`config.mk`:
```
export PLATFORM = ihp-sg13g2
export DESIGN_NAME = psum_collector_flat
export DESIGN_NICKNAME = d
export VERILOG_FILES = /design/src/rtl/psum_collector_if.sv /design/src/rtl/psum_collector.sv /design/src/flat_wrapper.sv
export SDC_FILE = /design/constraint.sdc
export NUM_CORES = 1
export LEC_CHECK = 0
export ABC_AREA = 0
export BUFFER_PORTS_ARGS = -buffer_cell sg13g2_buf_2
export CORE_ASPECT_RATIO = 0.9
export CORE_MARGIN = 20
export CORE_UTILIZATION = 65
export DETAILED_ROUTE_END_ITERATION = 12
export GPL_ROUTABILITY_DRIVEN = 0
export GPL_TIMING_DRIVEN = 0
export PLACE_DENSITY_LB_ADDON = 0.15
export SYNTH_ARGS = -nofsm -noshare
export SYNTH_HDL_FRONTEND = slang
export SYNTH_SLANG_ARGS = --single-unit
export TNS_END_PERCENT = 50
```
`constraint.sdc`:
```
create_clock -name clk -period 2.2 [get_ports clk]
set_input_delay 0.33 -clock clk [delete_from_list [all_inputs] [get_ports clk]]
set_output_delay 0.33 -clock clk [all_outputs]
set_load 0.05 [all_outputs]
```
`src/rtl/psum_collector_if.sv`:
```
// Capture-side and stream-side signals of the psum collector.
// "master" drives captures and consumes the stream; "slave" is the collector.
interface psum_collector_if #(
  parameter int col     = 8,
  parameter int bw_psum = 20,
  parameter int depth   = 4
);
  logic                         cap_valid;
  logic [bw_psum*col-1:0]       out_in;
  logic [bw_psum+3:0]           sum_in;
  logic [bw_psum+3:0]           tx_data;
  logic                         tx_valid;
  logic                         tx_ready;
  logic                         tx_last;
  logic [$clog2(depth):0]       level;
  logic                         overflow;
  logic                         clr_ovf;

  modport master (
    output cap_valid, out_in, sum_in, tx_ready, clr_ovf,
    input  tx_data, tx_valid, tx_last, level, overflow
  );

  modport slave (
    input  cap_valid, out_in, sum_in, tx_ready, clr_ovf,
    output tx_data, tx_valid, tx_last, level, overflow
  );
endinterface

```
`src/rtl/psum_collector.sv`:
```
// Row FIFO for captured psum rows, serialised one sign-extended word per beat.
// `define PSUM_COLLECTOR_SUM_BEAT_EN adds the stored sum word as a final beat of each row.
module psum_collector #(
  parameter int col     = 8,
  parameter int bw_psum = 20,
  parameter int depth   = 4
) (
  input  logic             clk,
  input  logic             reset,
  psum_collector_if.slave  bus
);
  localparam int AW = (depth > 1) ? $clog2(depth) : 1;
  localparam int LW = AW + 1;
  localparam int SW = bw_psum + 4;
  localparam int RW = bw_psum * col;
`ifdef PSUM_COLLECTOR_SUM_BEAT_EN
  localparam int B = col + 1;
`else
  localparam int B = col;
`endif
  localparam int BTW = (B > 1) ? $clog2(B) : 1;
  localparam logic [LW-1:0]  DEPTH_L   = LW'(depth);
  localparam logic [BTW-1:0] LAST_BEAT = BTW'(B - 1);

  function automatic logic signed [SW-1:0] sext(input logic signed [bw_psum-1:0] v);
    return {{4{v[bw_psum-1]}}, v};
  endfunction

  logic [RW-1:0]         row_mem [depth];
  logic [AW-1:0]         wr_ptr_q, wr_ptr_d;
  logic [AW-1:0]         rd_ptr_q, rd_ptr_d;
  logic [LW-1:0]         cnt_q, cnt_d;
  logic [BTW-1:0]        beat_q, beat_d;
  logic                  ovf_q, ovf_d;
  logic                  vld, last_beat, fire, pop, push, drop;
  logic signed [SW-1:0]  head_word;

  assign vld       = (cnt_q != '0);
  assign last_beat = (beat_q == LAST_BEAT);
  assign fire      = vld & bus.tx_ready;
  assign pop       = fire & last_beat;
  // A full FIFO still accepts a row when the head row leaves on the same edge.
  assign push      = bus.cap_valid & ((cnt_q < DEPTH_L) | pop);
  assign drop      = bus.cap_valid & ~push;

  always_ff @(posedge clk) begin
    if (push) row_mem[wr_ptr_q] <= bus.out_in;
  end

`ifdef PSUM_COLLECTOR_SUM_BEAT_EN
  logic [SW-1:0] sum_mem [depth];

  always_ff @(posedge clk) begin
    if (push) sum_mem[wr_ptr_q] <= bus.sum_in;
  end
`else
  logic unused_sum;
  assign unused_sum = ^bus.sum_in;
`endif

  always_comb begin
    head_word = '0;
    for (int k = 0; k < col; k++) begin
      if (beat_q == BTW'(k)) head_word = sext(row_mem[rd_ptr_q][k*bw_psum +: bw_psum]);
    end
`ifdef PSUM_COLLECTOR_SUM_BEAT_EN
    if (last_beat) head_word = sum_mem[rd_ptr_q];
`endif
  end

  assign bus.tx_data  = vld ? head_word : '0;
  assign bus.tx_valid = vld;
  assign bus.tx_last  = vld & last_beat;
  assign bus.level    = cnt_q;
  assign bus.overflow = ovf_q;

  always_comb begin
    wr_ptr_d = wr_ptr_q;
    rd_ptr_d = rd_ptr_q;
    cnt_d    = cnt_q;
    beat_d   = beat_q;
    ovf_d    = ovf_q;
    if (fire) beat_d = last_beat ? '0 : beat_q + BTW'(1);
    if (push) wr_ptr_d = wr_ptr_q + AW'(1);
    if (pop)  rd_ptr_d = rd_ptr_q + AW'(1);
    case ({push, pop})
      2'b10:   cnt_d = cnt_q + LW'(1);
      2'b01:   cnt_d = cnt_q - LW'(1);
      default: cnt_d = cnt_q;
    endcase
    // A drop in the same cycle as a clear leaves the flag set.
    if (bus.clr_ovf) ovf_d = 1'b0;
    if (drop)        ovf_d = 1'b1;
  end

  always_ff @(posedge clk or negedge reset) begin
    if (!reset) begin
      wr_ptr_q <= '0;
      rd_ptr_q <= '0;
      cnt_q    <= '0;
      beat_q   <= '0;
      ovf_q    <= 1'b0;
    end else begin
      wr_ptr_q <= wr_ptr_d;
      rd_ptr_q <= rd_ptr_d;
      cnt_q    <= cnt_d;
      beat_q   <= beat_d;
      ovf_q    <= ovf_d;
    end
  end
endmodule

```
`src/flat_wrapper.sv`:
```
// flat-port wrapper written by rule: the top's interface ports become plain ports
module psum_collector_flat 
#(
  parameter int col     = 8,
  parameter int bw_psum = 20,
  parameter int depth   = 4
)
  (clk, reset, bus_cap_valid, bus_out_in, bus_sum_in, bus_tx_ready, bus_clr_ovf, bus_tx_data, bus_tx_valid, bus_tx_last, bus_level, bus_overflow);
  psum_collector_if #(.col(col), .bw_psum(bw_psum), .depth(depth)) bus_i ();
  input  logic clk;
  input  logic reset;
  input wire logic [$bits(bus_i.cap_valid)-1:0] bus_cap_valid;
  input wire logic [$bits(bus_i.out_in)-1:0] bus_out_in;
  input wire logic [$bits(bus_i.sum_in)-1:0] bus_sum_in;
  input wire logic [$bits(bus_i.tx_ready)-1:0] bus_tx_ready;
  input wire logic [$bits(bus_i.clr_ovf)-1:0] bus_clr_ovf;
  output wire logic [$bits(bus_i.tx_data)-1:0] bus_tx_data;
  output wire logic [$bits(bus_i.tx_valid)-1:0] bus_tx_valid;
  output wire logic [$bits(bus_i.tx_last)-1:0] bus_tx_last;
  output wire logic [$bits(bus_i.level)-1:0] bus_level;
  output wire logic [$bits(bus_i.overflow)-1:0] bus_overflow;
  assign bus_i.cap_valid = bus_cap_valid;
  assign bus_i.out_in = bus_out_in;
  assign bus_i.sum_in = bus_sum_in;
  assign bus_i.tx_ready = bus_tx_ready;
  assign bus_i.clr_ovf = bus_clr_ovf;
  assign bus_tx_data = bus_i.tx_data;
  assign bus_tx_valid = bus_i.tx_valid;
  assign bus_tx_last = bus_i.tx_last;
  assign bus_level = bus_i.level;
  assign bus_overflow = bus_i.overflow;
  psum_collector #(.col(col), .bw_psum(bw_psum), .depth(depth)) u_core (.clk(clk), .reset(reset), .bus(bus_i));
endmodule
```
==> flow_summary.json, run 1 <==
{
  "powerDensity_mw_per_mm2": 718.3,
  "diodes": 0,
  "fp.dieH_um": 324.1,
  "rows": 74,
  "boundaryPins": 219,
  "hold_viol_final": 0,
  "worst_ir_drop_vdd_uv": 21330,
  "max-cap-violations": 0,
  "synth_cells": 2299,
  "insertion_delay_ns": 0.35,
  "startpoint": "u_core.beat_q[2]",
  "cts_sinks": 651,
  "final_common_cell": "mux2_1",
  "start_util": 0.6608,
  "p_clk_frac": 0.211,
  "leakagePower_uw": 1.658,
  "chipWidth_um": 355.7,
  "ys_warn_count": 1,
  "syn_area_per_cell_um2": 25.36,
  "reg2reg_depth": 12,
  "drtAntennaViolNets": 0,
  "drv_fanout": 1,
  "ys_ff_latch": 651,
  "min_period_over_period": 1.042,
  "final_area_mm2": 0.07446,
  "final_cell_mix": "mux2_1, dfrbpq_1, tiehi",
  "hp-class": "input port to flop",
  "skew_ns": 0.01356,
  "grt.total_usage": 0.1821,
  "dieArea_mm2": 0.1153,
  "yosysUniqueCellTypes": 31,
  "utilization": 0.8441,
  "clock.fmax_mhz": 436.3,
  "critPathCapture": "bus_tx_data[4]",
  "reg2reg_to": "u_core.row_mem[2][15]",
  "place_area_mm2": 0.06584,
  "relSlewSlack": 0.8440,
  "final_nets": 3599,
  "ctsLongestPathBuffers": 3,
  "rsz0062_at_grt": "yes",
  "vias_per_cell": 7.095,
  "hold_ws_ns": 0.1399,
  "end_kind": "primary output",
  "crit_arrival_ns": 1.96,
  "seq_power_share": 0.440,
  "synth_area_mm2": 0.05829,
  "portBuffers": 192,
  "critPathMaxStageDelay_ns": 0.32,
  "p_sw_frac": 0.2807,
  "r2r_start": "u_core.bus.level[0]",
  "taps": 0,
  "drt-initial-drc-count": 3222,
  "setup_slack_ns": -0.09203,
  "maxSlewViolCount": 0,
  "fin_crit_ns": 2.292,
  "grt_max_degree": 17,
  "startpoint_type": "flop",
  "violations": "fanout limit, setup timing",
  "crit_slowest_cell": "nand4_1",
  "status": "finished with violations",
  "area_delta_synth_final_pct": 27.72,
  "dr.pass1.iters": 6,
  "crit_chain": "buf_2, buf_8, nor2b_1, buf_2, buf_1, buf_4, nand3_1, nand4_1, nor4_2, nor2_2, buf_8",
  "path_class": "flop to primary output",
  "cell_internal_pwr_uw": 38470,
  "vias": 24285,
  "wire_per_inst_um": 50.17,
  "fin_total_pwr_uw": 53480,
  "gr-total-overflow": 0,
  "dp_hpwl_um": 130100,
  "worst_pin_slew_ns": 0.3912,
  "root_buffer": "buf_16",
  "combPwrFrac": 0.349,
  "cts_made_buffers": 99,
  "ys_seq_area_frac": 0.5471,
  "ff2ff_setup_slack_ns": 0.14,
  "grt_pass1_wl_um": 224800,
  "drc_errors": 0,
  "finalSetupViolCount": 17,
  "htree_levels": 4,
  "cts_tree": "built",
  "drt_wl_total_um": 171700,
  "netSwitchingPower_uw": 15010,
  "cts_hold_buf": 0,
  "antenna_found_initial": 0,
  "clk_pin_slew_worst_paths_ns": 0.03,
  "coreArea_mm2": 0.08821,
  "first_global_vias": 23728,
  "drive_gt1_frac": 0.1963,
  "worstPathRequired_ns": 1.87,
  "path_max_fanout": 8
}
[state kept, by name, indices dropped and copies added (netlist names)]
signal / count
u_core.row_mem: 640
u_core.beat_q: 3
u_core.wr_ptr_q: 2
u_core.bus.overflow: 1
u_core.bus.level: 3
u_core.rd_ptr_q: 2
[synth_stat cells]
master	number	share of area
a21oi_1	2	0.00031
a21oi_2	1	0.00025
a22oi_1	4	0.00074
and2_1	1	0.00016
and2_2	2	0.00037
and3_1	1	0.00022
and4_1	2	0.00050
buf_1	77	0.0096
buf_16	72	0.056
buf_2	40	0.0062
buf_4	5	0.0012
buf_8	6	0.0024
dfrbpq_1	651	0.55
inv_1	2	0.00019
inv_4	1	0.00019
mux2_1	960	0.30
nand2_1	38	0.0047
nand2_2	1	0.00019
nand2b_2	1	0.00025
nand3_1	288	0.045
nand3b_1	1	0.00022
nand4_1	79	0.015
nor2_1	25	0.0031
nor2b_1	4	0.00062
nor3_1	1	0.00016
nor3_2	1	0.00028
nor4_1	20	0.0037
o21ai_1	3	0.00047
tiehi	1	0.00012
xnor2_1	8	0.0020
xor2_1	1	0.00025
[worst min-delay path by stage]
| stage | from | to | slack, ns | depth (start not counted) |
|---|---|---|---|---|
| after floorplan | u_core.wr_ptr_q[0] | u_core.wr_ptr_q[0] | 0.27 | 1 |
| after global placement | u_core.wr_ptr_q[0] | u_core.wr_ptr_q[0] | 0.29 | 1 |
| after detailed placement | u_core.bus.overflow | u_core.bus.overflow | 0.29 | 2 |
| after CTS | bus_clr_ovf | u_core.bus.overflow | 0.08 | 2 |
| after global routing | bus_clr_ovf | u_core.bus.overflow | 0.08 | 2 |
| final | bus_clr_ovf | u_core.bus.overflow | 0.14 | 2 |
[cell type report]
| type | count | area [um^2] |
|---|---|---|
| flip-flops and latches | 651 | 31890 |
| multi-input cells | 1444 | 22410 |
| fillers | 2477 | 13760 |
| plain buffers | 195 | 5412 |
| clock buffers | 114 | 5171 |
| repair buffers | 376 | 4904 |
| tie cells | 640 | 4645 |
| inverters | 3 | 21.77 |
[per-layer routing]
layer / wire [um] / track usage / vias up / share of wire
Metal5: 6156 / 0.01067 / - / 0.036
Metal4: 21720 / 0.04696 / 609 / 0.13
Metal3: 69570 / 0.2838 / 1883 / 0.41
Metal2: 74290 / 0.4016 / 11279 / 0.43
Metal1: - / - / 10514 / -
[per-stage QoR]
stage / TNS, ns / worst slack, ns / std cells
after floorplan: 0 / 0.3667 / 2938
after global placement: -0.7642 / -0.1449 / 3130
after detailed placement: -7.645 / -0.5002 / 3291
after CTS: -0.8708 / -0.07644 / 3405
after global routing: -2.314 / -0.1544 / 3423
final: -0.6696 / -0.09203 / 3423
[kinds of logic (layout without fill, tap and decap cells)]
| kind of cell | after synthesis | after routing | share of synthesized area |
|---|---|---|---|
| compound gates | 10 | 10 | 0.001772 |
| xor+xnor | 9 | 9 | 0.002241 |
| buf+inv | 203 | 688 | 0.07588 |
| flops | 651 | 651 | 0.5471 |
| mux | 960 | 960 | 0.2988 |
| other cells | 1 | 640 | 0.0001245 |
| simple gates | 465 | 465 | 0.07411 |
[critical path: cells and delay by family (launching register included)]
family	cells	cell delay (ns)
DFF	1	0.17
buffers and inverters	6	0.69
and+or+nand+nor	5	0.75
[power groups by stage]
stage,registers (uW),clock network [uW],logic (uW)
after global routing,23700,11600,18900
final,23500,11300,18700
after floorplan,22900,0,8660
after detailed placement,23500,0,14400
after CTS,23400,11100,16900
after global placement,23200,0,13600
[what timing repair did]
action | 4_1_cts | 5_1_grt
resized for setup | 382 | 113
endpoints found under the setup margin | 24 | 24
setup buffers | 1 | 22
pin swaps | 51 | 72
Note: power is estimated with default switching activity, not from simulation.
==> inputs of run 2 (changes only) <==
==> constraint.sdc (replaced) <==
create_clock -name clk -period 2.85 [get_ports clk]
set_input_delay 0.4275 -clock clk [delete_from_list [all_inputs] [get_ports clk]]
set_output_delay 0.4275 -clock clk [all_outputs]
set_load 0.05 [all_outputs]
==> flow_summary.json, run 2 (synthesis results as in run 1) <==
{
  "status": "finished with violations",
  "violations": "fanout limit",
  "insertion_delay_ns": 0.34,
  "reg2reg_depth": 12,
  "top_register": "u_core.row_mem",
  "r2r_start": "u_core.bus.level[0]",
  "crit_slowest_cell": "nand4_1",
  "first_global_vias": 23360,
  "fin_tns_setup_ns": 0,
  "dieArea_mm2": 0.1153,
  "root_buffer": "buf_16",
  "dr.pass1.iters": 6,
  "drt-initial-drc-count": 3019,
  "p_sw_frac": 0.2824,
  "leakagePower_uw": 1.714,
  "clk_pin_slew_worst_paths_ns": 0.03,
  "crit_chain": "buf_1, buf_2, buf_2, buf_4, mux2_1, nand2_1, nand4_1, nor4_1, nor2_1, buf_2",
  "portBuffers": 192,
  "drt_wl_total_um": 162000,
  "crit_cells": 10,
  "hold_viol_final": 0,
  "relSlewSlack": 0.8422,
  "final_area_mm2": 0.07125,
  "hp-start": "bus_clr_ovf",
  "grt.total_usage": 0.1775,
  "cts_made_buffers": 99,
  "rsz0062_at_grt": "no",
  "drive_gt1_frac": 0.1380,
  "ff2ff_setup_slack_ns": 0.84,
  "drv_fanout": 1,
  "fin_total_pwr_uw": 38410,
  "grt_max_degree": 17,
  "worst_pin_slew_ns": 0.3958,
  "cts_setup_buffers": 0,
  "taps": 0,
  "path_class": "flop to primary output",
  "cp_top_family": "buffers and inverters",
  "seq_power_share": 0.471,
  "powerDensity_mw_per_mm2": 539.1,
  "cts_tree": "built",
  "utilization": 0.8077,
  "final_common_cell": "mux2_1",
  "area_delta_synth_final_pct": 22.22,
  "grt_pass1_wl_um": 219200,
  "reg2reg_to": "u_core.row_mem[0][21]",
  "startpoint": "u_core.rd_ptr_q[1]",
  "max-cap-violations": 0,
  "final_nets": 3581,
  "critPathBufInv": 5,
  "place_area_mm2": 0.06584,
  "cell_internal_pwr_uw": 27560,
  "rows": 74,
  "diodes": 0,
  "crit_top_cell": "buf_2",
  "drtAntennaViolNets": 0,
  "htree_levels": 4,
  "largest_reg_flops": 640,
  "worstPathRequired_ns": 2.42,
  "min_period_over_period": 0.9825,
  "fp.dieH_um": 324.1,
  "hp-class": "input port to flop",
  "maxSlewViolCount": 0,
  "critPathMaxStageDelay_ns": 0.26,
  "p_clk_frac": 0.225,
  "start_util": 0.6608,
  "fin_crit_ns": 2.800,
  "boundaryPins": 219,
  "drc_errors": 0,
  "cts_sinks": 651,
  "crit_arrival_ns": 2.37,
  "end_kind": "primary output",
  "clock.fmax_mhz": 357.1,
  "startpoint_type": "flop",
  "critPathCapture": "bus_tx_data[5]",
  "final_cell_mix": "mux2_1, dfrbpq_1, tiehi",
  "wire_per_inst_um": 47.59,
  "combPwrFrac": 0.304,
  "skew_ns": 0.007084,
  "ctsLongestPathBuffers": 3,
  "netSwitchingPower_uw": 10850,
  "path_max_fanout": 8,
  "vias": 23400,
  "gr-total-overflow": 0,
  "antenna_found_initial": 0,
  "dp_hpwl_um": 130100,
  "vias_per_cell": 6.872,
  "chipWidth_um": 355.7,
  "worst_ir_drop_vdd_uv": 12880,
  "finalSetupViolCount": 0,
  "coreArea_mm2": 0.08821
}
-- run 2: layout make-up --
cell class	count	area [um^2]
plain buffers	200	4413
clock buffers	114	5171
fillers	2909	16960
inverters	3	21.77
multi-input cells	1444	21970
flip-flops and latches	651	31890
tie cells	640	4645
repair buffers	353	3132
-- run 2: layer usage --
layer | GRT usage | wire length (um)
Metal5 | 0.008585 | 5059
Metal4 | 0.04156 | 17670
Metal3 | 0.2814 | 68190
Metal2 | 0.3920 | 71110
-- run 2: per-stage QoR --
stage	hold WS [ns]	setup WS, ns	std cells
2_1_floorplan	0.2711	0.9192	2938
3_3_place_gp	0.2852	0.4076	3130
3_5_place_dp	0.2926	0.05228	3291
4_1_cts	0.1791	0.002238	3405
5_1_grt	0.1795	0.01143	3405
6_report	0.2384	0.04986	3405
-- run 2: worst min-delay path by stage --
| stage | endpoint | cells after the start |
|---|---|---|
| after detailed placement | u_core.bus.overflow | 2 |
| after global placement | u_core.wr_ptr_q[0] | 1 |
| after global routing | u_core.bus.overflow | 2 |
| after CTS | u_core.bus.overflow | 2 |
| final | u_core.bus.overflow | 2 |
| after floorplan | u_core.wr_ptr_q[0] | 1 |
-- run 2: timing repair --
action | CTS | global route
setup endpoints to repair | 24 | 23
pin swaps | 0 | 2
hold buffers | 0 | 0
gates resized for setup | 34 | 29
-- run 2: power by group through the flow --
stage	Combinational, uW	Clock, uW	Sequential (uW)
after floorplan	6690	0	17700
after global placement	10500	0	17900
after detailed placement	11100	0	18100
after CTS	11200	8580	18000
after global routing	12000	8880	18300
final	11700	8650	18100
==> inputs of run 3 (changes only) <==
--- a/config.mk
+++ b/config.mk
@@ -7,7 +7,7 @@
 export LEC_CHECK = 0
 export ABC_AREA = 0
 export BUFFER_PORTS_ARGS = -buffer_cell sg13g2_buf_2
-export CORE_ASPECT_RATIO = 0.9
+export CORE_ASPECT_RATIO = 0.6
 export CORE_MARGIN = 20
 export CORE_UTILIZATION = 65
 export DETAILED_ROUTE_END_ITERATION = 12
==> flow_summary.json, run 3 (synthesis results as in run 1) <==
{
  "finalSetupViolCount": 3,
  "start_util": 0.6652,
  "status": "finished with violations",
  "wire_per_inst_um": 48.85,
  "crit_arrival_ns": 2.48,
  "metal4WireLength_um": 15010,
  "drt_wl_total_um": 166300,
  "final_common_cell": "mux2_1",
  "largest_reg_flops": 640,
  "maxSlewViolCount": 0,
  "dieArea_mm2": 0.1160,
  "diodes": 0,
  "utilization": 0.8132,
  "cts_tree": "built",
  "area_delta_synth_final_pct": 22.25,
  "clk_pin_slew_worst_paths_ns": 0.03,
  "p_clk_frac": 0.225,
  "max-cap-violations": 0,
  "grt_pass1_wl_um": 224300,
  "gr-total-overflow": 0,
  "path_max_fanout": 8,
  "worst_pin_slew_ns": 0.4807,
  "setup_slack_ns": -0.05290,
  "vias": 23383,
  "grt_max_degree": 17,
  "combPwrFrac": 0.305,
  "insertion_delay_ns": 0.34,
  "path_class": "flop to primary output",
  "hp-class": "input port to flop",
  "wl_metal2_um": 70600,
  "hold_viol_final": 0,
  "fp.dieH_um": 272.0,
  "boundaryPins": 219,
  "first_global_vias": 23645,
  "hold_ws_ns": 0.2354,
  "seq_power_share": 0.470,
  "min_period_over_period": 1.019,
  "vias_per_cell": 6.867,
  "layoutNonFillerInstCount": 3405,
  "fin_crit_ns": 2.903,
  "taps": 0,
  "dp.cells": 3291,
  "drtAntennaViolNets": 0,
  "worst_ir_drop_vdd_uv": 14290,
  "rsz0062_at_grt": "no",
  "violations": "fanout limit, setup timing",
  "coreArea_mm2": 0.08764,
  "antenna_found_initial": 0,
  "cts_sinks": 651,
  "root_buffer": "buf_16",
  "startpoint_type": "flop",
  "htree_levels": 4,
  "end_kind": "primary output",
  "drv_fanout": 1,
  "rows": 60,
  "cts_hold_buf": 0,
  "cell_internal_pwr_uw": 27540,
  "worstPathRequired_ns": 2.42,
  "cts_made_buffers": 99,
  "dp_hpwl_um": 133200,
  "drc_errors": 0,
  "drive_gt1_frac": 0.1407,
  "portBuffers": 192,
  "p_sw_frac": 0.2861,
  "chipWidth_um": 426.6,
  "final_nets": 3581,
  "dr.pass1.iters": 6,
  "fill_cells": 2869,
  "drt-initial-drc-count": 2715,
  "grt.total_usage": 0.1808,
  "skew_ns": 0.007542,
  "wl_metal3_um": 72230,
  "relSlewSlack": 0.8083,
  "final_cell_mix": "mux2_1, dfrbpq_1, tiehi",
  "cts_setup_buffers": 0,
  "ctsLongestPathBuffers": 3,
  "powerDensity_mw_per_mm2": 541.3,
  "leakagePower_uw": 1.679,
  "netSwitchingPower_uw": 11040,
  "clock.fmax_mhz": 344.5,
  "top_register": "u_core.row_mem"
}
[run 3: cell types whose count changed in the layout (fill, tap and decap cells not counted), moves of 4 or more]
| cell | change |
|---|---|
| buf_8 | -4 |
| buf_2 | +10 |
| buf_4 | -7 |
| nor4_2 | +11 |
| nor4_1 | -11 |
[run 3: path summary, 6_finish.rpt]
path / startpoint / endpoint / slack, ns / depth (start not counted)
worst min-delay path: bus_clr_ovf / u_core.bus.overflow / 0.24 / 2
min in group asynchronous: reset / u_core.wr_ptr_q[1] / 0.29 / 1
max in group asynchronous: reset / u_core.rd_ptr_q[0] / 2.16 / 2
worst max register to register: u_core.bus.level[0] / u_core.row_mem[0][24] / 0.62 / 12
worst min register to register: u_core.bus.overflow / u_core.bus.overflow / 0.30 / 2
worst max-delay path: u_core.rd_ptr_q[1] / bus_tx_data[12] / -0.05 / 10
[run 3: timing repair]
| action | CTS | global route |
|---|---|---|
| pin swaps | 1 | 0 |
| gates resized for setup | 43 | 14 |
| hold endpoints to repair | 0 | 0 |
| setup endpoints to repair | 23 | 19 |
[run 3: critical path: stages, from the launching register on]
cell      delay (ns)
dfrbpq_1        0.18
buf_1           0.14
buf_2           0.16
buf_2           0.20
buf_2           0.31
mux2_1          0.26
nand3_1         0.07
nand4_1         0.28
nor4_2          0.30
nor2_1          0.08
buf_2           0.15
[run 3: per-stage QoR]
step / cell area, um^2 / TNS (ns) / setup WS [ns] / total power [uW]
2_1_floorplan: 62930 / 0 / 0.9192 / 24340
3_3_place_gp: 64670 / 0 / 0.3596 / 28320
3_5_place_dp: 65840 / -0.006860 / -0.006860 / 29210
4_1_cts: 71180 / 0 / 0.007220 / 37950
5_1_grt: 71270 / 0 / 0.001227 / 39100
6_report: 71270 / -0.08440 / -0.05290 / 38580
[run 3: layer usage]
metal / share of wire / vias to the layer above / GRT usage
Metal1: - / 10482 / -
Metal2: 0.42 / 10681 / 0.3804
Metal3: 0.43 / 1701 / 0.2945
Metal4: 0.090 / 519 / 0.03423
Metal5: 0.051 / - / 0.02382
[run 3: cell type report]
class                           count  area (um^2)  area share
Inverter                            3        21.77   0.0003055
Sequential cell                   651        31890      0.4475
Timing Repair Buffer              353         3045     0.04272
Buffer                            200         4402     0.06176
Multi-Input combinational cell   1444        22090      0.3100
Tie cell                          640         4645     0.06517
Clock buffer                      114         5171     0.07256
[run 3: power by group through the flow]
stage          Sequential (uW)  Combinational, uW  Clock, uW
6_report                 18100              11800       8690
4_1_cts                  18100              11300       8610
3_3_place_gp             17900              10400          0
5_1_grt                  18300              11900       8930
2_1_floorplan            17700               6690          0
3_5_place_dp             18100              11100          0
